==> config.mk <==
export PLATFORM = asap7
export DESIGN_NAME = ring_phase_decoder_flat
export DESIGN_NICKNAME = d
export VERILOG_FILES = /design/src/rtl/ring_phase_decoder_if.sv /design/src/rtl/ring_phase_decoder.sv /design/src/flat_wrapper.sv
export SDC_FILE = /design/constraint.sdc
export NUM_CORES = 1
export LEC_CHECK = 0
export BUFFER_PORTS_ARGS = -buffer_cell BUFx2_ASAP7_75t_R
export CORE_MARGIN = 1
export CORE_UTILIZATION = 58
export CORNER = TC
export CTS_BUF_LIST = BUFx8_ASAP7_75t_R
export CTS_CLUSTER_SIZE = 40
export DETAILED_ROUTE_END_ITERATION = 8
export GPL_TIMING_DRIVEN = 0
export PLACE_DENSITY = 0.82
export SLEW_MARGIN = 40
export SYNTH_ARGS = -nofsm -noshare
export SYNTH_HDL_FRONTEND = slang
export SYNTH_SLANG_ARGS = --single-unit
export TNS_END_PERCENT = 100
==> constraint.sdc <==
# times in ps, capacitances in fF
create_clock -name clk -period 415 [get_ports clk]
set_clock_uncertainty 10 [all_clocks]
set_input_delay 83 -clock clk [delete_from_list [all_inputs] [get_ports clk]]
set_output_delay 83 -clock clk [all_outputs]
set_load 1 [all_outputs]
==> src/rtl/ring_phase_decoder_if.sv <==
// Phase/status bundle between a ring-counter source and the decoder.
// master: drives phase_in/ack_err; slave: drives the decoded status.
interface ring_phase_decoder_if #(
    parameter int REV_W = 8
);
    logic [7:0]       phase_in;
    logic             ack_err;
    logic [2:0]       phase_idx;
    logic             phase_valid;
    logic             rev_pulse;
    logic [REV_W-1:0] rev_count;
    logic             seq_err;
    logic [1:0]       sync_state;

    modport master (
        output phase_in,
        output ack_err,
        input  phase_idx,
        input  phase_valid,
        input  rev_pulse,
        input  rev_count,
        input  seq_err,
        input  sync_state
    );

    modport slave (
        input  phase_in,
        input  ack_err,
        output phase_idx,
        output phase_valid,
        output rev_pulse,
        output rev_count,
        output seq_err,
        output sync_state
    );
endinterface

==> src/rtl/ring_phase_decoder.sv <==
// Decodes a one-hot 8-stage ring phase, tracks sequence, counts revolutions.
// Ports: clk, clear_n (async low), bus (slave: phase_in/ack_err -> status).
module ring_phase_decoder #(
    parameter int REV_W = 8
) (
    input  logic                  clk,
    input  logic                  clear_n,
    ring_phase_decoder_if.slave   bus
);
    typedef enum logic [1:0] {
        SYNC  = 2'b00,
        TRACK = 2'b01,
        ERROR = 2'b10
    } state_t;

    state_t           state;
    logic [7:0]       phase_r;
    logic [7:0]       prev_r;
    logic [2:0]       idx_q;
    logic             valid_q;
    logic             pulse_q;
    logic [REV_W-1:0] count_q;
    logic             err_q;

    logic [2:0] cur_idx;
    logic       legal;
    logic       succ;
    logic       wrap;
    logic       is_first;

    // OR-reduce of set-bit positions; only trusted when legal.
    always_comb begin
        cur_idx = '0;
        for (int i = 0; i < 8; i++) begin
            if (phase_r[i]) cur_idx = cur_idx | 3'(i);
        end
    end

    assign legal    = (phase_r != 8'h00) &&
                      ((phase_r & (phase_r - 8'h01)) == 8'h00);
    assign succ     = legal &&
                      (phase_r == {prev_r[6:0], prev_r[7]});
    assign is_first = (phase_r == 8'h01);
    assign wrap     = is_first && (prev_r == 8'h80);

    always_ff @(posedge clk or negedge clear_n) begin
        if (!clear_n) begin
            state   <= SYNC;
            phase_r <= '0;
            prev_r  <= '0;
            idx_q   <= '0;
            valid_q <= 1'b0;
            pulse_q <= 1'b0;
            count_q <= '0;
            err_q   <= 1'b0;
        end else begin
            phase_r <= bus.phase_in;
            prev_r  <= phase_r;
            pulse_q <= 1'b0;
            unique case (state)
                SYNC: begin
                    valid_q <= 1'b0;
                    if (is_first) begin
                        state   <= TRACK;
                        valid_q <= 1'b1;
                        idx_q   <= 3'd0;
                    end
                end
                TRACK: begin
                    if (succ) begin
                        valid_q <= 1'b1;
                        idx_q   <= cur_idx;
                        if (wrap) begin
                            pulse_q <= 1'b1;
                            count_q <= count_q + 1'b1;
                        end
                    end else if (is_first) begin
                        // Upstream ring was cleared: restart silently.
                        valid_q <= 1'b1;
                        idx_q   <= 3'd0;
                    end else begin
                        state   <= ERROR;
                        err_q   <= 1'b1;
                        valid_q <= 1'b0;
                    end
                end
                ERROR: begin
                    valid_q <= 1'b0;
                    // Always via SYNC, even if phase_r is already 0x01.
                    if (bus.ack_err) begin
                        state <= SYNC;
                        err_q <= 1'b0;
                    end
                end
                default: begin
                    state   <= SYNC;
                    valid_q <= 1'b0;
                end
            endcase
        end
    end

    assign bus.phase_idx   = idx_q;
    assign bus.phase_valid = valid_q;
    assign bus.rev_pulse   = pulse_q;
    assign bus.rev_count   = count_q;
    assign bus.seq_err     = err_q;
    assign bus.sync_state  = state;
endmodule

==> src/flat_wrapper.sv <==
// flat-port wrapper written by rule: the top's interface ports become plain ports
module ring_phase_decoder_flat 
#(
    parameter int REV_W = 8
)
  (clk, clear_n, bus_phase_in, bus_ack_err, bus_phase_idx, bus_phase_valid, bus_rev_pulse, bus_rev_count, bus_seq_err, bus_sync_state);
  ring_phase_decoder_if #(.REV_W(REV_W)) bus_i ();
  input  logic clk;
  input  logic clear_n;
  input wire logic [$bits(bus_i.phase_in)-1:0] bus_phase_in;
  input wire logic [$bits(bus_i.ack_err)-1:0] bus_ack_err;
  output wire logic [$bits(bus_i.phase_idx)-1:0] bus_phase_idx;
  output wire logic [$bits(bus_i.phase_valid)-1:0] bus_phase_valid;
  output wire logic [$bits(bus_i.rev_pulse)-1:0] bus_rev_pulse;
  output wire logic [$bits(bus_i.rev_count)-1:0] bus_rev_count;
  output wire logic [$bits(bus_i.seq_err)-1:0] bus_seq_err;
  output wire logic [$bits(bus_i.sync_state)-1:0] bus_sync_state;
  assign bus_i.phase_in = bus_phase_in;
  assign bus_i.ack_err = bus_ack_err;
  assign bus_phase_idx = bus_i.phase_idx;
  assign bus_phase_valid = bus_i.phase_valid;
  assign bus_rev_pulse = bus_i.rev_pulse;
  assign bus_rev_count = bus_i.rev_count;
  assign bus_seq_err = bus_i.seq_err;
  assign bus_sync_state = bus_i.sync_state;
  ring_phase_decoder #(.REV_W(REV_W)) u_core (.clk(clk), .clear_n(clear_n), .bus(bus_i));
endmodule
* Word-level counts from Yosys, hierarchy flattened *
Index checks and enable logic that the tools add are counted.

word-level totals
  bits of input ports = 11
  memory bits (read-only) = 0
  memories = 0
  output and inout bits = 16
  memory bits (writable) = 0
  register bits after elaboration = 32
  latch bits = 0

cells by class
  add/sub/neg operators = 2
  multiplexer cells = 25
  equality and inequality tests = 9
  bitwise gates (word level) = 1
  reduce and logical (&&, ||, !) cells = 11
  $lt $le $gt $ge = 0
  shifts and indexed selects = 0
  $mul = 0
  divide/modulo/power cells = 0

operators by type and width
  kind                                                                     number
  3-bit 2-to-1 mux                                                         6
  2-bit 2-to-1 mux                                                         6
  1-bit 2-to-1 mux                                                         9
  8-bit by 1-bit adder with 8-bit output, second input constant            1
  8-bit bitwise AND                                                        1
  8-bit by 1-bit equality test with 1-bit output, second input constant    1
  8-bit equality test                                                      1
  8-bit equality test, second input constant                               1
  8-bit zero test                                                          1
  4-bit AND reduction                                                      2
  8-bit nonzero test                                                       1
  8-bit by 1-bit subtractor with 8-bit output, second input constant       1
  2-bit inequality test, second input constant                             3
  2-bit one-hot mux with 3 select lines                                    1
  3-bit one-hot mux with 2 select lines                                    1
  1-bit one-hot mux with 2 select lines                                    2
  2-bit nonzero test                                                       2
  1-bit logical AND                                                        3
  3-bit AND reduction                                                      1
  2-bit by 1-bit equality test with 1-bit output, second input constant    1
  2-bit equality test, second input constant                               1
  2-bit zero test                                                          1
  2-bit by 1-bit inequality test with 1-bit output, second input constant  1

* Longest topological paths before layout *
  word-level depth = 9
  gate-level depth with buffers = 6
  mapped depth without buffers = 5

* Worst setup path after synthesis *
No wires, ideal clock.

  kind = register to register
  from = reg u_core.phase_r[7]
  to = reg u_core.count_q[7] (netlist: u_core.bus.rev_count[7])
  arrival time = 270.8 ps
  stages on the path, launching flop included = 6
  path buffers = 0
  slack = 106.5 ps
  setup time = 27.8 ps
  path through = DFFASRHQNx1 > AND4x1 > AND5x1 > AND5x1 > AND3x1 > XNOR2x1

on the way
  word-level cells in the longest chain between the ends = 6
  elaborated cells between the ends (all ways) = 10

ends and longest elaborated chain
  element                                      line                      text
  start, declared                              ring_phase_decoder.sv:17  logic [7:0] phase_r;
  start signal, assigned                       ring_phase_decoder.sv:57  phase_r <= bus.phase_in;
  8-bit by 1-bit subtractor with 8-bit output  ring_phase_decoder.sv:40  ((phase_r & (phase_r - 8'h01)) == 8'h00);
  8-bit bitwise AND                            ring_phase_decoder.sv:40
  8-bit zero test                              ring_phase_decoder.sv:40
  1-bit logical AND                            ring_phase_decoder.sv:39  assign legal = (phase_r != 8'h00) &&
  1-bit logical AND                            ring_phase_decoder.sv:41  assign succ = legal &&
  3-bit AND reduction (no source line) (*)     -
  end signal, assigned                         ring_phase_decoder.sv:75  count_q <= count_q + 1'b1;
  end, declared                                ring_phase_decoder.sv:22  logic [REV_W-1:0] count_q;

Every way passes the cells marked *; elsewhere a longest branch is shown, timed or not.
A chain may end at the register's enable or synchronous reset.

* Final worst setup path *
  from = reg u_core.phase_r[5]
  to = reg u_core.count_q[7] (netlist: u_core.bus.rev_count[7])

Same word-level chain as after synthesis.

==> impl_metrics.csv <==
group,metric,value,unit
outcome,status,"completed",
floorplan,chipHeight,8.20,µm
detailed_routing,ant_nets,0,
floorplan,core-area,36.6,µm²
final_layout,antenna_cells,0,
detailed_routing,m2_length,111,µm
yosys,post-synth-top-area-cell,"DFFASRHQNx1_ASAP7_75t_R",
yosys,complex_gate_fraction_of_the_synthesized_area,12.6,%
sta,rsz_0062_raised_after_global_routing,"no",
floorplan,initial_utilization,61.0,%
clocking,clk_pin_slew,13,ps
yosys,postSynthRegisterBits,32,
floorplan,number_of_top_level_pins,27,
final_layout,finish.utilization,76.8,%
yosys,synth-adder-area-share,0.588,%
critical_path,timing.reg2reg.worst_path_depth,5,
yosys,seq_total_area_yosys,54.4,%
critical_path,crit_fanout,6,
critical_path,class_of_the_most_critical_setup_path,"reg2reg",
final_layout,final_cell_count_no_fill,245,
final_layout,final.fill_count,181,
global_route,grt_first_pass_wirelength,576,µm
clocking,clock_tree.root_cell,"BUFx8_ASAP7_75t_R",
floorplan,die_w,8.20,µm
yosys,dominant_combinational_cell_family_by_area_after_synthesis,"simple AND/OR/NAND/NOR gates",
sta,min_period_over_period,78.1,%
clocking,htreeDepth,2,
hold_path,min-delay-start,"bus_phase_in[1]",
global_route,grt_pass1_vias,1357,
yosys,synth.cell_area,22.3,µm²
critical_path,critPathCaptureType,"register",
clocking,ctsLongestPathBuffers,2,
global_route,overflow,0,
power_and_ir_drop,max-vdd-ir-drop,2.50,mV
placed_design,hpwl,272,µm
yosys,synth_simple_gate_area_share,17.1,%
critical_path,rrSetupSlack,91,ps
hold_path,hold_class,"in2reg",
hold_path,min_path_cells,1,
detailed_routing,vias,1400,
critical_path,cp_data_required_time,432,ps
yosys,yosys-top-cells-area,"DFFASRHQNx1_ASAP7_75t_R, INVx1_ASAP7_75t_R, NOR2x1_ASAP7_75t_R",
clocking,clock_latency_late_sink,47,ps
floorplan,placementRows,22,
critical_path,timing.critical_path.from_type,"register",
final_layout,layout-drive-gt1-share,31.3,%
sta,worst_max_slew_margin_expressed_relative_to_the_limit,57.7,%
sta,timing.final.setup_violations,0,
hold_path,timing.hold.worst_endpoint,"u_core.phase_r[1]",
sta,worst-slew-pin-transition,135,ps
job,max_cap_viol_count,0,
detailed_routing,avgRoutedWirePerCell,1.41,µm
detailed_routing,finalWirelength,346,µm
final_layout,fin_nets,212,
clocking,clkSinkCount,32,
sta,finalMaxSlewViolations,0,
critical_path,worst-endpoint-arrival,341,ps
power_and_ir_drop,post-layout-total-power,169,µW
clocking,cts_setup_buffers,0,
detailed_routing,top_layer,"M5",
detailed_routing,vias_cell,5.71,
detailed_routing,detailedRoute.firstPassIterationCount,3,
placed_design,number_of_buffers_added_on_ports,26,
yosys,netlist_instances,137,
detailed_routing,m3RoutedLength,188,µm
yosys,netlist-cell-type-count,32,
sta,finalHoldViolCount,0,
global_route,largest_net_degree_at_the_start_of_global_routing,33,
clocking,cts_tree,"done",
detailed_routing,initialDrtViolationCount,16,
sta,fin_setup_tns,0,ps
power_and_ir_drop,power_per_cell_area,6030,mW/mm²
power_and_ir_drop,power.leakage,0.0194,µW
critical_path,worst_r2r_startpoint,"u_core.phase_r[5]",
clocking,cts_inserted_buffers,5,
clocking,cts_hold_repair.buffers,0,
placed_design,place_inst,238,
final_layout,growth_of_design_area_from_synthesis_to_finish,25.8,%
sta,finalCriticalPeriod,324,ps
yosys,synth.yosys.warnings,1,
sta,final.hold.worst_slack,27.9,ps
global_route,tot_gr_track_use,7.03,%
floorplan,floorplan.die_area,67.3,µm²
detailed_routing,detail_route.drc_violations,0,
final_layout,layout.cells.most_common_list,"DFFASRHQNx1_ASAP7_75t_R, TIEHIx1_ASAP7_75t_R, INVx1_ASAP7_75t_R",
clocking,postCtsResizedCells,0,
yosys,yosysTopAreaCellShare,54.4,%
sta,fmaxAchievable,3.09,GHz
yosys,post_synth_xor_area_fraction,8.04,%
detailed_routing,m4RoutedLength,34,µm
placed_design,place_congestion,0.481,
critical_path,worst_r2r_endpoint,"u_core.bus.rev_count[7]",
yosys,post_synth.cell_area_avg,0.163,µm²
metal layers:
metal | global-route usage, % | up-vias
M2 | 12.8 | 774
M7 | 0 | -
M6 | 0 | 0
M1 | - | 541
M3 | 14.9 | 72
M5 | 2.58 | 0
M4 | 4.42 | 13
cells in the mapped netlist:
master and n:
AND3x1_ASAP7_75t_R 7, NAND2x1_ASAP7_75t_R 2, MAJx2_ASAP7_75t_R 1, AO221x1_ASAP7_75t_R 3, BUFx2_ASAP7_75t_R 1, NOR3x1_ASAP7_75t_R 2
OA21x2_ASAP7_75t_R 3, AOI21x1_ASAP7_75t_R 3, AND4x1_ASAP7_75t_R 4, OR4x2_ASAP7_75t_R 1, OR4x1_ASAP7_75t_R 1, XNOR2x2_ASAP7_75t_R 4
INVx1_ASAP7_75t_R 28, OA211x2_ASAP7_75t_R 1, INVx2_ASAP7_75t_R 1, NOR2x1_ASAP7_75t_R 11, AO31x2_ASAP7_75t_R 1, TIEHIx1_ASAP7_75t_R 1
AO21x1_ASAP7_75t_R 5, OR3x1_ASAP7_75t_R 3, AND5x1_ASAP7_75t_R 2, AO221x2_ASAP7_75t_R 1, BUFx6f_ASAP7_75t_R 1, XNOR2x1_ASAP7_75t_R 1
AND4x2_ASAP7_75t_R 3, AND2x2_ASAP7_75t_R 3, OA31x2_ASAP7_75t_R 3, OAI21x1_ASAP7_75t_R 1, XOR2x2_ASAP7_75t_R 5, BUFx3_ASAP7_75t_R 1
DFFASRHQNx1_ASAP7_75t_R 32, XOR2x1_ASAP7_75t_R 1
where the power goes:
part	total, µW	switching [µW]	internal [µW]
Combinational	15.8	8.76	7.04
Sequential	66.8	2.96	63.9
Clock	86.7	29.8	56.9
state kept, by name, indices dropped and copies added, names as in the netlist:
register and flops:
u_core.bus.sync_state 2, u_core.bus.phase_valid 1, u_core.bus.phase_idx 3, u_core.prev_r 8
u_core.bus.rev_pulse 1, u_core.bus.seq_err 1, u_core.bus.rev_count 8, u_core.phase_r 8
critical path: stages (launching register included):
cell                     delay (ps)
DFFASRHQNx1_ASAP7_75t_R          78
AND4x1_ASAP7_75t_R               50
AND5x1_ASAP7_75t_R               47
AND5x1_ASAP7_75t_R               54
AND3x1_ASAP7_75t_R               39
XNOR2x1_ASAP7_75t_R              25
through the flow:
stage | instance area [µm²] | worst slack [ps]
6_report | 28.1 | 90.9
5_1_grt | 28.1 | 83.9
4_1_cts | 28.1 | 91.5
3_5_place_dp | 26.8 | 88.5
3_3_place_gp | 26.8 | 94.1
2_1_floorplan | 23.7 | 106
worst max-delay path by stage:
stage	startpoint	to	slack (ps)	cells past startpoint
final	u_core.phase_r[5]	u_core.bus.rev_count[7]	91	5
after global routing	u_core.phase_r[5]	u_core.bus.rev_count[7]	84	5
after CTS	u_core.phase_r[5]	u_core.bus.rev_count[7]	91	5
after detailed placement	u_core.phase_r[5]	u_core.bus.rev_count[7]	88	5
after global placement	u_core.phase_r[5]	u_core.bus.rev_count[7]	94	5
after floorplan	u_core.phase_r[7]	u_core.bus.rev_count[7]	106	5
layout make-up:
class                           count  area (µm²)  share of cell area [%]
Timing Repair Buffer               26        1.90                    6.75
Sequential cell                    32        12.1                    43.2
Clock buffer                        7        1.22                    4.36
Tap cell                           44        1.28                    4.57
Multi-Input combinational cell     72        8.54                    30.4
Buffer                              3       0.306                    1.09
Tie cell                           32        1.40                    4.99
Inverter                           29        1.28                    4.57
kinds of logic (layout without fill, tap and decap cells):
| family | count (synthesis) | after routing |
|---|---|---|
| xor+xnor | 11 | 11 |
| buf+inv | 32 | 65 |
| fa+ha+maj | 1 | 1 |
| compound gates | 21 | 21 |
| simple gates | 39 | 39 |
| flops | 32 | 32 |
| other cells | 1 | 32 |
Power figures use the tool's default switching activity.
